==> src/rtl/clk_switch_ctrl.sv <==
// Glitch-safe sequencer for the 4:1 PLL clock mux select and its output clock gate.
// Order of a switch: gate off, drain, move select, settle, gate on; aborts if the target PLL loses lock.
module clk_switch_ctrl #(
   parameter int GATE_OFF_CYC = 4,
   parameter int SETTLE_CYC   = 8
) (
   input  logic       clk_i,
   input  logic       arst_ni,
   input  logic [3:0] pll_lock_i,
   input  logic       req_valid_i,
   input  logic [1:0] req_sel_i,
   input  logic       req_en_i,
   output logic       req_ready_o,
   output logic [1:0] sel_o,
   output logic       en_o,
   output logic       busy_o,
   output logic       done_o,
   output logic       err_o
);

   localparam int MAX_CYC = (GATE_OFF_CYC > SETTLE_CYC) ? GATE_OFF_CYC : SETTLE_CYC;
   localparam int CW      = $clog2(MAX_CYC + 1);
   localparam logic [CW-1:0] GATE_LOAD   = CW'(GATE_OFF_CYC - 1);
   localparam logic [CW-1:0] SETTLE_LOAD = CW'(SETTLE_CYC - 1);

   typedef enum logic [1:0] {IDLE, DRAIN, SETTLE} state_t;

   state_t        state, state_nx;
   logic [CW-1:0] cnt, cnt_nx;
   logic [1:0]    tgt_sel, tgt_sel_nx;
   logic          tgt_en, tgt_en_nx;
   logic [1:0]    sel_nx;
   logic          en_nx, done_nx, err_nx;
   logic          accept, req_locked, tgt_lost;

   assign accept      = req_valid_i && (state == IDLE);
   assign req_locked  = pll_lock_i[req_sel_i];
   assign tgt_lost    = !pll_lock_i[tgt_sel];
   assign req_ready_o = (state == IDLE);
   assign busy_o      = !req_ready_o;

   // Async reset closes the gate immediately, independent of the reference clock.
   always_ff @(posedge clk_i or negedge arst_ni) begin
      if (!arst_ni) begin
         state   <= IDLE;
         cnt     <= '0;
         sel_o   <= '0;
         en_o    <= 1'b0;
         done_o  <= 1'b0;
         err_o   <= 1'b0;
         tgt_sel <= '0;
         tgt_en  <= 1'b0;
      end else begin
         state   <= state_nx;
         cnt     <= cnt_nx;
         sel_o   <= sel_nx;
         en_o    <= en_nx;
         done_o  <= done_nx;
         err_o   <= err_nx;
         tgt_sel <= tgt_sel_nx;
         tgt_en  <= tgt_en_nx;
      end
   end

   always_comb begin
      state_nx = state;
      unique case (state)
         IDLE: begin
            if (accept && req_locked && (req_sel_i != sel_o))
               state_nx = en_o ? DRAIN : SETTLE;
         end
         DRAIN: begin
            if (tgt_lost)         state_nx = IDLE;
            else if (cnt == '0)   state_nx = SETTLE;
         end
         SETTLE: begin
            if (tgt_lost || (cnt == '0)) state_nx = IDLE;
         end
         default: state_nx = IDLE;
      endcase
   end

   // Lock loss beats the cnt==0 transition: an unlocked target never gets its gate opened.
   always_comb begin
      cnt_nx     = cnt;
      sel_nx     = sel_o;
      en_nx      = en_o;
      done_nx    = 1'b0;
      err_nx     = 1'b0;
      tgt_sel_nx = tgt_sel;
      tgt_en_nx  = tgt_en;
      unique case (state)
         IDLE: begin
            if (accept) begin
               tgt_sel_nx = req_sel_i;
               tgt_en_nx  = req_en_i;
               if (!req_locked) begin
                  err_nx = 1'b1;
               end else if (req_sel_i == sel_o) begin
                  en_nx   = req_en_i;
                  done_nx = 1'b1;
               end else if (en_o) begin
                  en_nx  = 1'b0;
                  cnt_nx = GATE_LOAD;
               end else begin
                  sel_nx = req_sel_i;
                  cnt_nx = SETTLE_LOAD;
               end
            end
         end
         DRAIN: begin
            if (tgt_lost) begin
               en_nx  = 1'b0;
               err_nx = 1'b1;
            end else if (cnt == '0) begin
               sel_nx = tgt_sel;
               cnt_nx = SETTLE_LOAD;
            end else begin
               cnt_nx = cnt - CW'(1);
            end
         end
         SETTLE: begin
            if (tgt_lost) begin
               en_nx  = 1'b0;
               err_nx = 1'b1;
            end else if (cnt == '0) begin
               en_nx   = tgt_en;
               done_nx = 1'b1;
            end else begin
               cnt_nx = cnt - CW'(1);
            end
         end
         default: ;
      endcase
   end

   a_gate_closed_on_switch: assert property (@(posedge clk_i) disable iff (!arst_ni)
      (sel_o != $past(sel_o)) |-> !en_o);
   a_done_err_excl: assert property (@(posedge clk_i) disable iff (!arst_ni)
      !(done_o && err_o));

endmodule

==> config.mk <==
export PLATFORM = asap7
export DESIGN_NAME = clk_switch_ctrl
export DESIGN_NICKNAME = d
export VERILOG_FILES = /design/src/rtl/clk_switch_ctrl.sv
export SDC_FILE = /design/constraint.sdc
export NUM_CORES = 1
export LEC_CHECK = 0
export ABC_AREA = 1
export BUFFER_PORTS_ARGS = -buffer_cell BUFx2_ASAP7_75t_R
export CORE_ASPECT_RATIO = 1.1
export CORE_MARGIN = 1
export CORE_UTILIZATION = 58
export CORNER = WC
export CTS_CLUSTER_SIZE = 10
export DETAILED_ROUTE_END_ITERATION = 8
export PLACE_DENSITY = 0.86
export SYNTH_ARGS = -nofsm -noshare
export SYNTH_HDL_FRONTEND = slang
export SYNTH_SLANG_ARGS = --single-unit
==> constraint.sdc <==
# times in ps, capacitances in fF
create_clock -name clk_i -period 560 [get_ports clk_i]
set_clock_uncertainty 5 [all_clocks]
set_input_delay 56 -clock clk_i [delete_from_list [all_inputs] [get_ports clk_i]]
set_output_delay 56 -clock clk_i [all_outputs]
set_load 1 [all_outputs]
==> asap7_excerpts/config.mk <==
# Excerpt of asap7/config.mk
# A value set with ?= is a default, which the design's own settings replace.
export DONT_USE_CELLS          = *x1p*_ASAP7* *xp*_ASAP7*
export DONT_USE_CELLS          += SDF* ICG*
export MIN_ROUTING_LAYER       ?= M2
export MIN_CLK_ROUTING_LAYER   ?= M4
export MAX_ROUTING_LAYER       ?= M7
==> asap7_excerpts/tech.lef <==
# Excerpt of asap7/lef/asap7_tech_1x_201209.lef
LAYER M2
  TYPE ROUTING ;
  DIRECTION HORIZONTAL ;
  WIDTH 0.018 ;
  PITCH 0.045 0.036 ;
END M2
LAYER M3
  TYPE ROUTING ;
  DIRECTION VERTICAL ;
  PITCH 0.036 ;
  WIDTH 0.018 ;
END M3
LAYER M4
  TYPE ROUTING ;
  DIRECTION HORIZONTAL ;
  PITCH 0.048 ;
  WIDTH 0.024 ;
END M4
LAYER M5
  TYPE ROUTING ;
  DIRECTION VERTICAL ;
  PITCH 0.048 ;
  WIDTH 0.024 ;
END M5
LAYER M6
  TYPE ROUTING ;
  DIRECTION HORIZONTAL ;
  PITCH 0.064 ;
  WIDTH 0.032 ;
END M6
LAYER M7
  TYPE ROUTING ;
  DIRECTION VERTICAL ;
  PITCH 0.064 ;
  WIDTH 0.032 ;
  TYPE ROUTING ;
  DIRECTION VERTICAL ;
END M7
# Excerpt of asap7/lef/asap7sc7p5t_28_R_1x_220121a.lef
SITE asap7sc7p5t
  CLASS CORE ;
  SIZE 0.054 BY 0.270 ;
END asap7sc7p5t
==> asap7_excerpts/setRC.tcl <==
# Excerpt of asap7/setRC.tcl
# Resistance in kohm and capacitance in fF, per um of wire. Final timing uses extracted values instead.
set_layer_rc -layer M2 -resistance 4.62311E-02 -capacitance 1.84542E-01
set_layer_rc -layer M3 -resistance 3.63251E-02 -capacitance 1.53955E-01
set_layer_rc -layer M4 -resistance 2.03083E-02 -capacitance 1.89434E-01
set_layer_rc -layer M5 -resistance 1.93005E-02 -capacitance 1.71593E-01
set_layer_rc -layer M6 -resistance 1.18619E-02 -capacitance 1.76146E-01
set_layer_rc -layer M7 -resistance 1.25311E-02 -capacitance 1.47030E-01
set_wire_rc -signal -resistance 3.23151E-02 -capacitance 1.73323E-01
set_wire_rc -clock -resistance 5.13971E-02 -capacitance 1.44549E-01
==> asap7_excerpts/cells.lib <==
/* An excerpt, not the whole library; the values are those that the flow read. It holds, for a
   selection of cell families, the type with the most total area after synthesis (run 1). Some cells
   of the worst setup path after layout (run 1) are included. Some of that path's arcs have their
   delay table, with only the index points near the path's slews and loads. Further tables are
   examples, with their first few index points only. Units and nominal conditions, the same in each
   file, are given once. Everything else is left out. */
/* asap7/lib/NLDM/asap7sc7p5t_AO_RVT_SS_nldm_211120.lib.gz */
library (asap7sc7p5t_AO_RVT_SS_nldm_211120) {
  delay_model : table_lookup;
  capacitive_load_unit (1,ff);
  leakage_power_unit : "1pW";
  time_unit : "1ps";
  voltage_unit : "1V";
  input_threshold_pct_fall : 50;
  input_threshold_pct_rise : 50;
  nom_temperature : 100;
  nom_voltage : 0.63;
  output_threshold_pct_fall : 50;
  output_threshold_pct_rise : 50;
  slew_lower_threshold_pct_fall : 10;
  slew_lower_threshold_pct_rise : 10;
  slew_upper_threshold_pct_fall : 90;
  slew_upper_threshold_pct_rise : 90;
  operating_conditions (PVT_0P63V_100C) {
    process : 1;
    temperature : 100;
    voltage : 0.63;
  }
  cell (AOI21x1_ASAP7_75t_R) {
    area : 0.11664;
    leakage_power () {
      value : 1808.77;
    }
    pin (Y) {
      direction : output;
      function : "(!A1 * !B) + (!A2 * !B)";
      max_capacitance : 23.04;
    }
    pin (A1) {
      direction : input;
      capacitance : 1.02945;
    }
    pin (A2) {
      direction : input;
      capacitance : 0.885352;
    }
    pin (B) {
      direction : input;
      capacitance : 1.06635;
    }
  }
}
/* asap7/lib/NLDM/asap7sc7p5t_INVBUF_RVT_SS_nldm_220122.lib.gz */
library (asap7sc7p5t_INVBUF_RVT_SS_nldm_211120) {
  lu_table_template (delay_template_7x7_x1) {
    variable_1 : input_net_transition;
    variable_2 : total_output_net_capacitance;
  }
  cell (INVx1_ASAP7_75t_R) {
    area : 0.04374;
    pin (Y) {
      direction : output;
      function : "!A";
      max_capacitance : 46.08;
      timing () {
        related_pin : "A";
        timing_sense : negative_unate;
        timing_type : combinational;
        cell_rise (delay_template_7x7_x1) {
          index_1 ("10, 20, 40");
          index_2 ("0.72, 1.44, 2.88");
          values ( \
            "11.7055, 16.4251, 25.6911", \
            "15.21, 20.0288, 29.3156", \
            "20.1677, 26.8262, 36.9058" \
          );
        }
      }
    }
    pin (A) {
      direction : input;
      capacitance : 0.578766;
    }
  }
}
/* asap7/lib/NLDM/asap7sc7p5t_OA_RVT_SS_nldm_211120.lib.gz */
library (asap7sc7p5t_OA_RVT_SS_nldm_211120) {
  lu_table_template (delay_template_7x7_x1) {
    variable_1 : input_net_transition;
    variable_2 : total_output_net_capacitance;
  }
  cell (OAI21x1_ASAP7_75t_R) {
    area : 0.11664;
    leakage_power () {
      value : 1909.21;
    }
    pin (Y) {
      direction : output;
      function : "(!A1 * !A2) + (!B)";
      max_capacitance : 46.08;
      timing () {
        related_pin : "A1";
        timing_sense : negative_unate;
        timing_type : combinational;
        cell_fall (delay_template_7x7_x1) {
          index_1 ("40, 80");
          index_2 ("1.44, 2.88");
          values ( \
            "22.0894, 29.4123", \
            "28.4098, 37.3755" \
          );
        }
      }
    }
    pin (A1) {
      direction : input;
      capacitance : 1.02824;
    }
    pin (A2) {
      direction : input;
      capacitance : 0.874367;
    }
    pin (B) {
      direction : input;
      capacitance : 1.16756;
    }
  }
}
/* asap7/lib/NLDM/asap7sc7p5t_SEQ_RVT_SS_nldm_220123.lib */
library (asap7sc7p5t_SEQ_RVT_SS_nldm_220123) {
  lu_table_template (delay_template_7x7) {
    variable_1 : input_net_transition;
    variable_2 : total_output_net_capacitance;
  }
  power_lut_template (passive_power_template_7x1) {
    variable_1 : input_transition_time;
  }
  cell (DFFASRHQNx1_ASAP7_75t_R) {
    area : 0.37908;
    leakage_power () {
      value : 4004.39;
    }
    pin (QN) {
      direction : output;
      function : "IQN";
      max_capacitance : 46.08;
      timing () {
        related_pin : "CLK";
        timing_sense : non_unate;
        timing_type : rising_edge;
        cell_fall (delay_template_7x7) {
          index_1 ("20, 40, 80, 160");
          index_2 ("2.88, 5.76");
          values ( \
            "109.433, 129.978", \
            "116.347, 136.878", \
            "127.4, 147.952", \
            "143.06, 163.615" \
          );
        }
      }
    }
    pin (CLK) {
      direction : input;
      capacitance : 0.433982;
      internal_power () {
        when : "(!D * !RESETN * !SETN * !QN)";
        rise_power (passive_power_template_7x1) {
          index_1 ("5, 10");
          values ( \
            "0.212268, 0.210696" \
          );
        }
      }
    }
    pin (D) {
      direction : input;
      capacitance : 0.527811;
    }
    pin (RESETN) {
      direction : input;
      capacitance : 0.704025;
    }
    pin (SETN) {
      direction : input;
      capacitance : 1.02641;
    }
    ff (IQN,IQNN) {
      clear : "!SETN";
      clocked_on : "CLK";
      next_state : "!D";
      preset : "!RESETN";
    }
  }
}
/* asap7/lib/NLDM/asap7sc7p5t_SIMPLE_RVT_SS_nldm_211120.lib.gz */
library (asap7sc7p5t_SIMPLE_RVT_SS_nldm_211120) {
  lu_table_template (delay_template_7x7_x1) {
    variable_1 : input_net_transition;
    variable_2 : total_output_net_capacitance;
  }
  power_lut_template (power_template_7x7_x1) {
    variable_1 : input_transition_time;
    variable_2 : total_output_net_capacitance;
  }
  cell (AND2x2_ASAP7_75t_R) {
    area : 0.08748;
    pin (Y) {
      direction : output;
      function : "(A * B)";
      max_capacitance : 92.16;
      timing () {
        related_pin : "A";
        timing_sense : positive_unate;
        timing_type : combinational;
        cell_fall (delay_template_7x7_x1) {
          index_1 ("40, 80");
          index_2 ("2.88, 5.76");
          values ( \
            "47.0452, 55.0957", \
            "59.4088, 67.629" \
          );
        }
      }
    }
    pin (A) {
      direction : input;
      capacitance : 0.447496;
    }
    pin (B) {
      direction : input;
      capacitance : 0.490388;
    }
  }
  cell (NAND2x1_ASAP7_75t_R) {
    area : 0.08748;
    leakage_power () {
      value : 1019.9;
    }
    pin (Y) {
      direction : output;
      function : "(!A) + (!B)";
      max_capacitance : 46.08;
      internal_power () {
        related_pin : "B";
        rise_power (power_template_7x7_x1) {
          index_1 ("5, 10, 20");
          index_2 ("0.72, 1.44, 2.88");
          values ( \
            "0.154834, 0.159677, 0.1632", \
            "0.148475, 0.154539, 0.158739", \
            "0.143537, 0.146808, 0.152931" \
          );
        }
      }
    }
    pin (A) {
      direction : input;
      capacitance : 0.924899;
    }
    pin (B) {
      direction : input;
      capacitance : 0.924444;
    }
  }
  cell (NAND2x2_ASAP7_75t_R) {
    area : 0.1458;
    pin (Y) {
      direction : output;
      function : "(!A) + (!B)";
      max_capacitance : 92.16;
      timing () {
        related_pin : "A";
        timing_sense : negative_unate;
        timing_type : combinational;
        cell_rise (delay_template_7x7_x1) {
          index_1 ("20, 40");
          index_2 ("1.44, 2.88, 5.76");
          values ( \
            "20.1572, 24.9434, 34.3372", \
            "26.9107, 32.4294, 42.0363" \
          );
        }
      }
    }
    pin (A) {
      direction : input;
      capacitance : 1.79122;
    }
    pin (B) {
      direction : input;
      capacitance : 1.91095;
    }
  }
  cell (NAND3x1_ASAP7_75t_R) {
    area : 0.16038;
    pin (Y) {
      direction : output;
      function : "(!A) + (!B) + (!C)";
      max_capacitance : 46.08;
      timing () {
        related_pin : "A";
        timing_sense : negative_unate;
        timing_type : combinational;
        cell_rise (delay_template_7x7_x1) {
          index_1 ("20, 40");
          index_2 ("2.88, 5.76");
          values ( \
            "33.9947, 52.8632", \
            "41.0953, 60.2667" \
          );
        }
      }
    }
    pin (A) {
      direction : input;
      capacitance : 1.2053;
    }
    pin (B) {
      direction : input;
      capacitance : 1.17111;
    }
    pin (C) {
      direction : input;
      capacitance : 1.11928;
    }
  }
}
# After elaboration in Yosys (flattened, before gate mapping)
# Index checks and enable logic that the tools add are counted.
word_totals:
  regBits: 14
  inputBits: 10
  out_inout_bits: 7
  word_cells: 87
classes:
  add_sub_neg: 1
  n_lt_le_gt_ge: 2
  eq_ne: 17
  muxes: 43
  n_reduce_logical: 16
ops:
  columns: ["cell", "count"]
  rows:
  - ["4-bit 2-to-1 mux", 7]
  - ["2-bit 2-to-1 mux", 11]
  - ["1-bit 2-to-1 mux", 16]
  - ["2-bit != test, second input constant", 8]
  - ["7-bit AND reduction", 2]
  - ["4-bit one-hot mux with 3 select lines", 1]
  - ["2-bit by 3-bit < comparator with 1-bit output, second input constant", 2]
  - ["2-bit by 1-bit != test with 1-bit output, second input constant", 3]
  - ["3-bit != test, second input constant", 2]
  - ["2-bit one-hot mux with 3 select lines", 1]
  - ["5-bit AND reduction", 1]
  - ["1-bit binary-select mux with 2-bit select", 2]
  - ["4-bit zero test", 1]
  - ["1-bit one-hot mux with 2 select lines", 2]
  - ["2-bit one-hot mux with 2 select lines", 1]
  - ["4-bit by 1-bit subtractor with 4-bit output, second input constant", 1]
  - ["1-bit logical AND", 3]
  - ["3-bit 2-to-1 mux", 1]
  - ["1-bit one-hot mux with 3 select lines", 1]
  - ["3-bit AND reduction", 1]
  - ["3-bit nonzero test", 1]
  - ["2-bit by 1-bit equality test with 1-bit output, second input constant", 1]
  - ["2-bit equality test", 1]
  - ["2-bit equality test, second input constant", 1]
  - ["7 further kinds", 8]

# Longest topological paths before layout
# Gate-level depths: netlist (run 1).
depth:
  word_depth: 6
  ltp_mapped: 9
  depth_no_buf: 9

# Worst setup path after synthesis (run 1)
# Ideal clock, no wire load.
synth_timing:
  path_kind: "register to register"
  startpoint: "register tgt_sel[0]"
  endpoint: "register sel_o[0]"
  setup_time_ps: 35.8
  t_arrival_ps: 364.6
  required_ps: 519.2
  slack_ps: 154.6
  path_stages_with_launch: 8
  n_path_buf: 0
  period_less_slack_ps: 405.4
  path_cell_list: "DFFASRHQNx1 OAI21x1 OAI22x1 NAND2x1 NAND2x2 INVx1 OAI21x1 NAND2x2"
synth_between:
  elab_chain_cells: 4
  word_cells_on_any_way: 7
  classes_between: "eq/ne: 1; mux: 5; reduce/logical: 1"
synth_lines:
  columns: ["element", "line_no", "rtl"]
  rows:
  - ["start, declared", "30", "logic [1:0] tgt_sel, tgt_sel_nx;"]
  - ["start signal, assigned", "60", "tgt_sel <= tgt_sel_nx;"]
  - ["1-bit binary-select mux with 2-bit select", "38", "assign tgt_lost = !pll_lock_i[tgt_sel];"]
  - ["1-bit 2-to-1 mux (not written as such)", "38", null]
  - ["2-bit != test (no line)", null, null]
  - ["7-bit AND reduction (no line)", null, null]
  - ["end signal, assigned", "56", "sel_o <= sel_nx;"]
  - ["end, declared", "14", "output logic [1:0] sel_o,"]
# Several ways; a longest one is shown, not always the timed one. The select of a mux whose other input is x is not followed.
# A chain may end at the register's enable or synchronous reset.

# Final worst setup path (run 1)
layout_timing:
  startpoint: "register cnt[0]"
  endpoint: "register sel_o[0]"
layout_between:
  elab_chain_cells: 3
layout_lines:
  columns: ["element", "line_no", "rtl"]
  rows:
  - ["start, declared", "29", "logic [CW-1:0] cnt, cnt_nx;"]
  - ["start signal, assigned", "55", "cnt <= cnt_nx;"]
  - ["4-bit zero test", "115", "end else if (cnt == '0) begin"]
  - ["2-bit != test (no line)", null, null]
  - ["7-bit AND reduction (no line)", null, null]
# Every way passes these cells.

# Use of the excerpt's cells after synthesis (run 1)
synth_cell_usage:
  columns: ["cell", "count", "area_um2"]
  rows:
  - ["DFFASRHQNx1", 14, 5.307]
  - ["NAND2x1", 21, 1.837]
  - ["OAI21x1", 15, 1.750]
  - ["NAND3x1", 9, 1.443]
  - ["AOI21x1", 9, 1.050]
  - ["INVx1", 21, 0.919]
  - ["NAND2x2", 5, 0.729]
  - ["AND2x2", 2, 0.175]
  - ["other types (18)", 48, 4.899]
  - ["total", 144, 18.108]

# Slew, load and delay along the final worst setup path (run 1)
# Extracted parasitics: loads include the wires, and delays are computed at the effective capacitance, not at the whole load.
layout_launch:
  path_kind: "register to register"
  launch_clock_arrival_ps: 62.4
layout_arcs:
  columns: ["cell", "arc", "edges", "input_wire_delay_ps", "input_transition_ps", "load_fF", "arc_delay_ps"]
  rows:
  - ["DFFASRHQNx1", "CLK -> QN", "rise -> fall", 0.0, 40.4, 3.19, 118.5]
  - ["AND2x2", "A -> Y", "fall -> fall", 0.4, 63.8, 3.41, 55.8]
  - ["NAND3x1", "A -> Y", "fall -> rise", 0.3, 26.6, 4.95, 49.4]
  - ["INVx2", "A -> Y", "rise -> fall", 1.2, 94.2, 2.34, 29.8]
  - ["NAND2x1", "A -> Y", "fall -> rise", 0.3, 33.3, 3.03, 40.4]
  - ["NAND2x2", "B -> Y", "rise -> fall", 0.2, 60.5, 3.91, 29.6]
  - ["INVx1", "A -> Y", "fall -> rise", 0.3, 34.9, 2.21, 30.3]
  - ["OAI21x1", "A1 -> Y", "rise -> fall", 0.1, 40.2, 1.87, 24.2]
  - ["NAND2x2", "A -> Y", "fall -> rise", 0.2, 30.9, 0.57, 20.7]
layout_path_end:
  t_arrival_ps: 464.1
  required_ps: 595.8
  slack_ps: 131.7

==> tab_implementation.tex, run 1 <==
\begin{tabular}{lr}
\hline
Metric & Value \\
\hline
\multicolumn{2}{l}{\textbf{Status}} \\
\quad Status & completed \\
\multicolumn{2}{l}{\textbf{STA}} \\
\quad Finish-stage setup viols & 0 \\
\quad Measured slew at the worst slew-check pin & 120.4 ps \\
\quad Headroom to the max-slew limit & 62.39\% \\
\quad Highest clock rate & 2335 MHz \\
\quad Final-report max-slew violation count & 0 \\
\quad Final Critical Period & 428.3 ps \\
\quad Setup Total Neg Slack & 0 ps \\
\quad Setup repair after global routing missed its margin & false \\
\quad Crit path setup slack, layout & 131.7 ps \\
\quad Final hold vios & 0 \\
\quad Ratio of final minimum period to clock period & 76.48\% \\
\multicolumn{2}{l}{\textbf{Synthesis}} \\
\quad Fraction of the mapped netlist area in compound gates & 22.62\% \\
\quad Biggest area consumer among synthesized cells & DFFASRHQNx1 \\
\quad Number of distinct library cell variants in the gate-level netlist after synthesis & 26 \\
\quad Flip-flop and latch count after synthesis & 14 \\
\quad Simple-gate area share of the yosys netlist & 34.94\% \\
\quad Yosys warning total & 1 \\
\quad Synth top area cells & DFFASRHQNx1 (29\%), NAND2x1 (10\%), OAI21x1 (9.7\%) \\
\quad Seq/Total Area, Yosys & 29.31\% \\
\quad Cells after Synth & 144 \\
\quad Combinational family with the most area after synthesis & simple AND/OR/NAND/NOR gates \\
\quad Commonest cells in the synthesized netlist & INVx1 (21), NAND2x1 (21), OAI21x1 (15) \\
\quad Share of synthesized cell area in full adder, half adder and majority cells & 0\% \\
\quad Synthesized area & 18.11 sq um \\
\quad Fraction of synthesized cell area in xor and xnor cells & 2.657\% \\
\quad Fraction of synthesized cell area taken by the top area cell type & 29.31\% \\
\quad Syn Area/Cell & 0.1258 sq um \\
\quad Most instantiated flip-flop cell in the synthesis netlist & DFFASRHQNx1 \\
\quad Async set-reset flop share out of synthesis & 100.0\% \\
\multicolumn{2}{l}{\textbf{Clock network}} \\
\quad Longest Clk Path Bufs & 2 \\
\quad Cts repair resizes & 0 \\
\quad Sinks on Clock Net & 14 \\
\quad Clock-pin slew on the worst setup and hold paths & 43 ps \\
\quad Quantity of hold-fixing buffers added after cts & 1 \\
\quad Cell chosen for the clock root & BUFx2 \\
\quad Total number of H-tree levels & 1 \\
\quad Clock tree from TritonCTS & built \\
\quad Insertion delay of the later-clocked pin in the worst-skew pair & 64 ps \\
\quad Cts bufs inserted & 3 \\
\quad Post-CTS Repair Setup Buffers & 0 \\
\multicolumn{2}{l}{\textbf{Floorplanning}} \\
\quad Initial Util & 60.35\% \\
\quad Die Wd & 7.327 um \\
\quad Total die area & 57.59 sq um \\
\quad Vert. Die Dim & 7.860 um \\
\quad Total number of placement rows & 21 \\
\quad Core Region & 30.01 sq um \\
\quad I/O pin total & 17 \\
\multicolumn{2}{l}{\textbf{Pwr}} \\
\quad Internal portion of total power & 102.9 uW \\
\quad Switching Share & 51.57\% \\
\quad Ratio of total power to cell area & 10040 nW/um\^{}2 \\
\quad Worst ir drop on vdd & 0.006533 V \\
\quad Portion of total power attributed to combinational logic & 68.5\% \\
\quad Part of the power in registers & 23.6\% \\
\quad Clock Power Share & 7.9\% \\
\quad Switching power & 109.7 uW \\
\quad Total leakage power & 0.1797 uW \\
\multicolumn{2}{l}{\textbf{Placement}} \\
\quad DP HPWL & 270.3 um \\
\quad Final GP Congestion & 0.5125 \\
\quad Placement Setup Slack & 132.4 ps \\
\quad Number of buffers inserted by port buffering & 16 \\
\multicolumn{2}{l}{\textbf{Routing}} \\
\quad Total via count after detailed routing & 1283 \\
\quad Final antenna-violating net count & 0 \\
\quad First-pass iteration count of the detailed router & 2 \\
\quad WL per Instance & 1.450 um \\
\quad Vias per std cell & 5.885 \\
\quad Routed wire length & 316 um \\
\quad Initial detailed-routing violation count & 59 \\
\quad Remaining design rule violation count & 0 \\
\multicolumn{2}{l}{\textbf{Final layout}} \\
\quad Number of nets in the finished design & 187 \\
\quad Share of final-layout standard cells stronger than drive strength 1 & 25.00\% \\
\quad Fill cell total of the finished layout & 173 \\
\quad Diode count & 0 \\
\quad Area Growth Syn to Fin & 17.07\% \\
\multicolumn{2}{l}{\textbf{Global route}} \\
\quad Global Route Usage Sum & 7.418\% \\
\quad Number of global-route vias before repair & 1229 \\
\quad Global-route wire length before repair & 534 um \\
\quad Maximum number of pins on one net before global-route repair & 15 \\
\quad Grt ovf & 0 \\
\multicolumn{2}{l}{\textbf{Critical path}} \\
\quad Capturing element type of the critical path & flip-flop \\
\quad Number of cell instances on the worst register-to-register path & 8 \\
\quad Crit path max fanout & 4 \\
\quad Arrival time of the worst setup path & 464 ps \\
\quad Worst R2R Start & cnt[0]\$\_DFFE\_PN0P\_ \\
\quad Required time reported for the critical path endpoint & 596 ps \\
\quad Kind of critical path & flip-flop to flip-flop \\
\quad Beginning of the critical path & cnt[0]\$\_DFFE\_PN0P\_ \\
\quad Startpoint type of the worst setup path & flip-flop \\
\multicolumn{2}{l}{\textbf{Flow run}} \\
\quad Count of max-cap constraint violations & 0 \\
\multicolumn{2}{l}{\textbf{Min path}} \\
\quad Class of the tightest hold or removal check & primary input to async pin \\
\hline
\end{tabular}
## registers in the layout (all words and copies together) (netlist names)
register  cells
sel_o         2
err_o         1
tgt_sel       2
done_o        1
tgt_en        1
en_o          1
state         2
cnt           4
## area by class of cell
| class | instances | area [sq um] | share of cell area, % |
|---|---|---|---|
| clock buffer | 4 | 0.3937 | 1.857 |
| multi-input combinational | 98 | 10.91 | 51.44 |
| sequential | 14 | 5.307 | 25.03 |
| inverter | 29 | 1.516 | 7.153 |
| timing repair buffer | 17 | 1.239 | 5.846 |
| tap | 42 | 1.225 | 5.777 |
| tie | 14 | 0.6124 | 2.889 |
## critical path, cell delays in order, from the launching register on
cell	delay, ps
DFFASRHQNx1	119
AND2x2	56
NAND3x1	49
INVx2	30
NAND2x1	40
NAND2x2	30
INVx1	30
OAI21x1	24
NAND2x2	21
## cell families (layout without fill, tap and decap cells)
group,after synthesis,in the layout
simple gates,58,58
compound gates,37,37
buf+inv,31,50
flops,14,14
xor+xnor,3,3
other cells,1,14
## cells in the final DEF, fill, tap and decap left out, types with 3 or more instances in the layout
master	n
AND3x1	3
AO21x1	9
AOI21x1	9
BUFx2	20
DFFASRHQNx1	14
INVx1	21
INVx2	4
INVx4	3
NAND2x1	21
NAND2x2	5
NAND3x1	9
NOR2x1	11
OAI21x1	15
TIEHIx1	14
XOR2x2	3
## metal layers
metal	track usage (%)	wire length, um
M2	14.22	102
M3	16.96	178
M4	2.483	25
M5	2.189	10
M6	0	0
M7	0	0
## per-stage QoR
stage | power (uW) | hold WS, ps | area [sq um] | instances | util, %
finish | 212.8 | 8.458 | 21.20 | 218 | 70.65
global route | 221.3 | 10.12 | 21.20 | 218 | 70.65
CTS | 213.2 | 11.32 | 21.20 | 218 | 70.65
detailed placement | 196.5 | 68.75 | 20.73 | 213 | 69.10
global placement | 193.5 | 68.05 | 20.73 | 213 | 69.10
floorplan | 182.7 | 22.75 | 18.68 | 157 | -
## power groups by stage
stage	registers [uW]	logic, uW	clock network (uW)
floorplan	49.3	133	0
global placement	50.6	143	0
detailed placement	50.9	146	0
CTS	50.4	146	16.8
global route	51.0	153	17.6
finish	50.2	146	16.8
## worst paths after layout
check,slack (ps),to
max in group asynchronous,508,sel_o[0]$_DFFE_PN0P_
setup / recovery,132,sel_o[0]$_DFFE_PN0P_
setup reg to reg,132,sel_o[0]$_DFFE_PN0P_
hold reg to reg,100,cnt[1]$_DFFE_PN0P_
min in group clk_i,20,tgt_en$_DFFE_PN0P_
hold / removal,8,en_o$_DFFE_PN0P_
(Power assumes the default switching activity.)
==> inputs of run 2 (changes only) <==
CORE_UTILIZATION = 52   (was 58)
PLACE_DENSITY = 0.82   (was 0.86)
clock period = 355 ps   (was 560 ps; I/O delays follow)
==> tab_implementation.tex, run 2 (same netlist as run 1, synthesis figures left out) <==
\begin{tabular}{lr}
\hline
Metric & Value \\
\hline
\multicolumn{2}{l}{\textbf{Status}} \\
\quad Status & complete, but fails checks \\
\quad Violations in the final reports & setup timing \\
\multicolumn{2}{l}{\textbf{Floorplanning}} \\
\quad Core Region & 33.04 sq um \\
\quad Total number of placement rows & 22 \\
\quad I/O pin total & 17 \\
\quad Initial Util & 54.81\% \\
\quad Die Wd & 7.626 um \\
\quad Total die area & 62.45 sq um \\
\quad Vert. Die Dim & 8.189 um \\
\multicolumn{2}{l}{\textbf{STA}} \\
\quad Min Hold Slack & 12.12 ps \\
\quad Ratio of final minimum period to clock period & 106.6\% \\
\quad Final-report max-slew violation count & 0 \\
\quad Finish-stage setup viols & 9 \\
\quad Headroom to the max-slew limit & 69.59\% \\
\quad Final Critical Period & 378.5 ps \\
\quad Measured slew at the worst slew-check pin & 97.30 ps \\
\quad Setup repair after global routing missed its margin & true \\
\quad Highest clock rate & 2642 MHz \\
\quad Crit path setup slack, layout & -23.47 ps \\
\quad Final hold vios & 0 \\
\multicolumn{2}{l}{\textbf{Clock network}} \\
\quad Clock-pin slew on the worst setup and hold paths & 43 ps \\
\quad Cts bufs inserted & 3 \\
\quad Sinks on Clock Net & 14 \\
\quad Clock tree from TritonCTS & built \\
\quad Cell chosen for the clock root & BUFx2 \\
\quad Longest Clk Path Bufs & 2 \\
\quad Total number of H-tree levels & 1 \\
\quad Insertion delay of the later-clocked pin in the worst-skew pair & 64 ps \\
\multicolumn{2}{l}{\textbf{Critical path}} \\
\quad Capturing element type of the critical path & flip-flop \\
\quad Worst path depth & 9 \\
\quad Largest stage delay, worst path & 94 ps \\
\quad Startpoint type of the worst setup path & flip-flop \\
\quad Worst-path cell chain & BUFx3 > INVx4 > OAI21x1 > OAI22x1 > INVx2 > AOI21x1 > BUFx6f > NAND3x1 > NAND2x1 \\
\quad Worst path slowest cell & DFFASRHQNx1 \\
\quad Arrival time of the worst setup path & 411 ps \\
\quad Combined buffer and inverter count along the critical path & 4 \\
\quad Number of cell instances on the worst register-to-register path & 9 \\
\quad Crit-path leading delay family & buffers and inverters \\
\quad Required time reported for the critical path endpoint & 388 ps \\
\quad Crit path max fanout & 5 \\
\quad Kind of critical path & flip-flop to flip-flop \\
\multicolumn{2}{l}{\textbf{Min path}} \\
\quad Class of the tightest hold or removal check & primary input to async pin \\
\multicolumn{2}{l}{\textbf{Routing}} \\
\quad Routed wire length & 369 um \\
\quad Total via count after detailed routing & 1488 \\
\quad First-pass iteration count of the detailed router & 2 \\
\quad Remaining design rule violation count & 0 \\
\quad Final antenna-violating net count & 0 \\
\quad Initial detailed-routing violation count & 21 \\
\quad Vias per std cell & 5.679 \\
\quad WL per Instance & 1.408 um \\
\multicolumn{2}{l}{\textbf{Final layout}} \\
\quad Diode count & 0 \\
\quad Fill cell total of the finished layout & 159 \\
\quad Top register by number of flip-flops & cnt \\
\quad Area Growth Syn to Fin & 39.13\% \\
\quad Share of final-layout standard cells stronger than drive strength 1 & 42.66\% \\
\quad Number of nets in the finished design & 229 \\
\quad Final standard cell utilization of the core & 76.26\% \\
\quad Leading cell types in the layout, fill and taps excluded & BUFx2 (54), INVx1 (19), NAND2x1 (19), OAI21x1 (15) \\
\quad Max FFs per register & 4 \\
\quad Most frequent standard cell in the layout excluding fill and tap cells & BUFx2 \\
\multicolumn{2}{l}{\textbf{Placement}} \\
\quad Final GP Congestion & 0.4931 \\
\quad Number of buffers inserted by port buffering & 16 \\
\quad DP HPWL & 291.6 um \\
\multicolumn{2}{l}{\textbf{Global route}} \\
\quad Global-route wire length before repair & 637 um \\
\quad Global Route Usage Sum & 7.981\% \\
\quad Maximum number of pins on one net before global-route repair & 15 \\
\quad Number of global-route vias before repair & 1432 \\
\quad Grt ovf & 0 \\
\multicolumn{2}{l}{\textbf{Pwr}} \\
\quad Total leakage power & 0.2372 uW \\
\quad Ratio of total power to cell area & 16700 nW/um\^{}2 \\
\quad Worst ir drop on vdd & 0.01207 V \\
\multicolumn{2}{l}{\textbf{Flow run}} \\
\quad Count of max-cap constraint violations & 0 \\
\hline
\end{tabular}
==> run 2: cell count changes in the layout (fill, tap and decap cells not counted) <==
cell	before	now
NAND2x2	5	7
INVx2	4	6
INVx1	21	19
BUFx3	0	5
NAND3x2	0	3
BUFx6f	0	3
INVx8	0	1
BUFx2	20	54
NAND3x1	9	6
INVx5	1	0
NAND2x1	21	19
==> run 2: metal layers <==
layer / vias to the layer above / share of wire [%] / routed length, um / track usage (%)
M2: 811 / 35 / 129 / 16.22
M6: 0 / 0 / 0 / 0
M5: 0 / 3.3 / 12 / 2.798
M1: 586 / - / - / -
M4: 13 / 7.0 / 26 / 1.774
M3: 78 / 54 / 200 / 17.73
M7: - / 0 / 0 / 0
==> run 2: layout make-up <==
class                      count  area [sq um]  share of cell area, %
clock buffer                   4        0.3937                  1.563
inverter                      29         1.589                  6.308
multi-input combinational     98         11.42                  45.31
sequential                    14         5.307                  21.06
tap                           44         1.283                  5.093
tie                           14        0.6124                  2.431
timing repair buffer          59         4.593                  18.23
==> run 2: report_power, final <==
part	switching [uW]	total, uW	leakage (uW)	internal [uW]
Combinational	180	324	0.199	144
Clock	12.6	26.8	0.00613	14.2
Sequential	10.2	70.0	0.0317	59.7
==> run 2: repair_timing <==
| action | CTS | global route |
|---|---|---|
| pin swaps | 6 | 6 |
| hold buffers | 3 | 0 |
| gates resized for setup | 4 | 3 |
| setup buffers | 6 | 2 |
| hold endpoints to repair | 15 | 0 |
| cloned | 0 | 0 |
| endpoints found under the setup margin | 10 | 12 |
==> run 2: worst reg2reg max path, delay by kind of cell (launching register included) <==
family,cells,stage delay (ps)
buffers and inverters,4,127
flip-flops,1,94
AND/OR/NAND/NOR,2,39
AO/OA/AOI/OAI,3,88
==> run 2: final timing paths <==
check | start | end | slack, ps
max | tgt_sel[0]$_DFFE_PN0P_ | cnt[3]$_DFFE_PN0P_ | -23
min | arst_ni | state[0]$_DFFE_PN0P_ | 12
max reg2reg | tgt_sel[0]$_DFFE_PN0P_ | cnt[3]$_DFFE_PN0P_ | -23
min reg2reg | tgt_en$_DFFE_PN0P_ | tgt_en$_DFFE_PN0P_ | 101
max in group asynchronous | arst_ni | tgt_en$_DFFE_PN0P_ | 301
min in group clk_i | req_valid_i | err_o$_DFF_PN0_ | 14
==> run 2: through the flow <==
stage	setup WS (ps)	power (uW)	cells	TNS (ps)	instance area [sq um]
after detailed placement	-22.69	361.7	247	-149.8	23.43
after global placement	-10.53	356.8	247	-62.01	23.43
after floorplan	-41.35	290.4	157	-293.1	18.75
final	-23.47	420.7	262	-148.9	25.19
after global routing	-39.97	438.8	262	-291.1	25.19
after CTS	-21.75	412.9	260	-116.5	24.95
==> inputs of run 3 (changes only) <==
CORE_UTILIZATION = 37   (was 52)
PLACE_DENSITY = 0.64   (was 0.82)
==> tab_implementation.tex, run 3 (same netlist as run 1, synthesis figures left out) <==
\begin{tabular}{lr}
\hline
Metric & Value \\
\hline
\multicolumn{2}{l}{\textbf{Status}} \\
\quad Status & complete, but fails checks \\
\quad Violations in the final reports & setup timing \\
\multicolumn{2}{l}{\textbf{Pwr}} \\
\quad Power, Total & 393.4 uW \\
\quad Total leakage power & 0.2312 uW \\
\quad Ratio of total power to cell area & 15860 nW/um\^{}2 \\
\quad Worst ir drop on vdd & 0.003405 V \\
\multicolumn{2}{l}{\textbf{Critical path}} \\
\quad Crit path max fanout & 5 \\
\quad Worst path slowest cell & DFFASRHQNx1 \\
\quad Worst-path cell chain & INVx4 > OAI21x1 > OAI22x1 > INVx2 > AOI21x1 > BUFx6f > NAND3x1 > NAND2x1 \\
\quad Arrival time of the worst setup path & 411 ps \\
\quad Kind of critical path & flip-flop to flip-flop \\
\quad Required time reported for the critical path endpoint & 385 ps \\
\quad Capturing element type of the critical path & flip-flop \\
\quad Largest stage delay, worst path & 135 ps \\
\quad Startpoint type of the worst setup path & flip-flop \\
\multicolumn{2}{l}{\textbf{Final layout}} \\
\quad Fill cell total of the finished layout & 242 \\
\quad Most frequent standard cell in the layout excluding fill and tap cells & BUFx2 \\
\quad Leading cell types in the layout, fill and taps excluded & BUFx2 (58), NAND2x1 (21), INVx1 (19), OAI21x1 (15) \\
\quad Number of nets in the finished design & 231 \\
\quad Top register by number of flip-flops & cnt \\
\quad Area of combinational cells with multiple inputs & 10.91 sq um \\
\quad Number of cells in the finished layout apart from fillers & 271 \\
\quad Area Growth Syn to Fin & 37.04\% \\
\quad Max FFs per register & 4 \\
\quad Diode count & 0 \\
\quad Final standard cell utilization of the core & 53.22\% \\
\quad FF+latch area & 5.307 sq um \\
\quad Share of final-layout standard cells stronger than drive strength 1 & 40.64\% \\
\multicolumn{2}{l}{\textbf{STA}} \\
\quad Ratio of final minimum period to clock period & 107.3\% \\
\quad Finish-stage setup viols & 9 \\
\quad Setup repair after global routing missed its margin & true \\
\quad Crit path setup slack, layout & -25.96 ps \\
\quad Measured slew at the worst slew-check pin & 106.7 ps \\
\quad Highest clock rate & 2625 MHz \\
\quad Final Critical Period & 381.0 ps \\
\quad Final-report max-slew violation count & 0 \\
\quad Final hold vios & 0 \\
\quad Headroom to the max-slew limit & 66.65\% \\
\multicolumn{2}{l}{\textbf{Global route}} \\
\quad Grt ovf & 0 \\
\quad Maximum number of pins on one net before global-route repair & 15 \\
\quad Global Route Usage Sum & 5.695\% \\
\quad Number of global-route vias before repair & 1430 \\
\quad Global-route wire length before repair & 592 um \\
\multicolumn{2}{l}{\textbf{Clock network}} \\
\quad Sinks on Clock Net & 14 \\
\quad Longest Clk Path Bufs & 2 \\
\quad Clock tree from TritonCTS & built \\
\quad Cts bufs inserted & 3 \\
\quad Total number of H-tree levels & 1 \\
\quad Insertion delay of the later-clocked pin in the worst-skew pair & 63 ps \\
\quad Clock-pin slew on the worst setup and hold paths & 41 ps \\
\quad Cell chosen for the clock root & BUFx2 \\
\multicolumn{2}{l}{\textbf{Flow run}} \\
\quad Count of max-cap constraint violations & 0 \\
\multicolumn{2}{l}{\textbf{Min path}} \\
\quad Class of the tightest hold or removal check & primary input to flip-flop \\
\multicolumn{2}{l}{\textbf{Routing}} \\
\quad Remaining design rule violation count & 0 \\
\quad Initial detailed-routing violation count & 17 \\
\quad Vias per std cell & 5.192 \\
\quad Routed wire length & 351 um \\
\quad First-pass iteration count of the detailed router & 3 \\
\quad Final antenna-violating net count & 0 \\
\quad Total via count after detailed routing & 1407 \\
\quad WL per Instance & 1.295 um \\
\multicolumn{2}{l}{\textbf{Placement}} \\
\quad DP HPWL & 293 um \\
\quad Number of buffers inserted by port buffering & 16 \\
\quad Placement Setup Slack & -28.45 ps \\
\quad Cell Count Post-Placement & 262 \\
\quad Final GP Congestion & 0.4940 \\
\multicolumn{2}{l}{\textbf{Floorplanning}} \\
\quad Vert. Die Dim & 9.337 um \\
\quad I/O pin total & 17 \\
\quad Total number of placement rows & 26 \\
\quad Total die area & 80.95 sq um \\
\quad Core Region & 46.63 sq um \\
\quad Die Wd & 8.670 um \\
\quad Initial Util & 38.84\% \\
\hline
\end{tabular}
==> run 3: changes by cell type in the layout (fill, tap and decap cells not counted), sizes merged <==
cell and change:
BUF +1
==> run 3: report_power, final <==
| group | switching, uW | internal, uW | total [uW] | leakage (uW) |
|---|---|---|---|---|
| clock | 11.6 | 6.81 | 18.4 | 0.00283 |
| sequential | 12.8 | 59.8 | 72.6 | 0.0317 |
| combinational | 164 | 138 | 302 | 0.197 |
| total | 188 | 205 | 393 | 0.231 |
==> run 3: cell type report <==
type,instances,share of cell area (%)
clock buffers,3,0.8813
inverters,29,6.463
multi-input cells,98,43.95
flip-flops and latches,14,21.39
well taps,52,6.110
tie cells,14,2.468
repair buffers,61,18.74
==> run 3: per-layer routing <==
| metal | up-vias | wire length (um) | GRT usage (%) |
|---|---|---|---|
| M4 | 13 | 22 | 2.012 |
| M6 | 0 | 0 | 0 |
| M3 | 49 | 193 | 13.20 |
| M5 | 0 | 9 | 1.057 |
| M7 | - | 0 | 0 |
| M2 | 753 | 126 | 10.96 |
| M1 | 592 | - | - |
==> run 3: timing repair <==
item	4_1_cts	5_1_grt
gates resized for setup	1	1
endpoints found under the setup margin	10	10
pin swaps	8	0
hold buffers	3	0
setup buffers	1	2
hold endpoints to repair	15	0
==> run 3: final timing paths <==
| path | from | slack (ps) | end | cells past startpoint |
|---|---|---|---|---|
| setup / recovery | tgt_sel[0]$_DFFE_PN0P_ | -26 | cnt[2]$_DFFE_PN0P_ | 8 |
| hold / removal | req_valid_i | 14 | err_o$_DFF_PN0_ | 2 |
| setup reg to reg | tgt_sel[0]$_DFFE_PN0P_ | -26 | cnt[2]$_DFFE_PN0P_ | 8 |
| hold reg to reg | tgt_en$_DFFE_PN0P_ | 101 | tgt_en$_DFFE_PN0P_ | 2 |
| max in group asynchronous | arst_ni | 298 | err_o$_DFF_PN0_ | 3 |
| min in group asynchronous | arst_ni | 14 | state[1]$_DFFE_PN0P_ | 3 |
==> run 3: metrics by stage <==
step                TNS, ps  instance area, sq um  hold slack [ps]
finish               -195.8                 24.82            13.71
global route         -298.7                 24.82            10.29
CTS                  -172.0                 24.64            12.33
detailed placement   -209.1                 24.12            48.31
global placement     -142.9                 24.12            49.37
floorplan            -293.1                 18.75            2.252
==> run 3: worst max-delay path: cells and delay by family, from the launching register on <==
kind | cells | cell delay [ps]
buffers and inverters | 3 | 87
AND/OR/NAND/NOR | 2 | 36
flip-flops | 1 | 135
AO/OA/AOI/OAI | 3 | 88
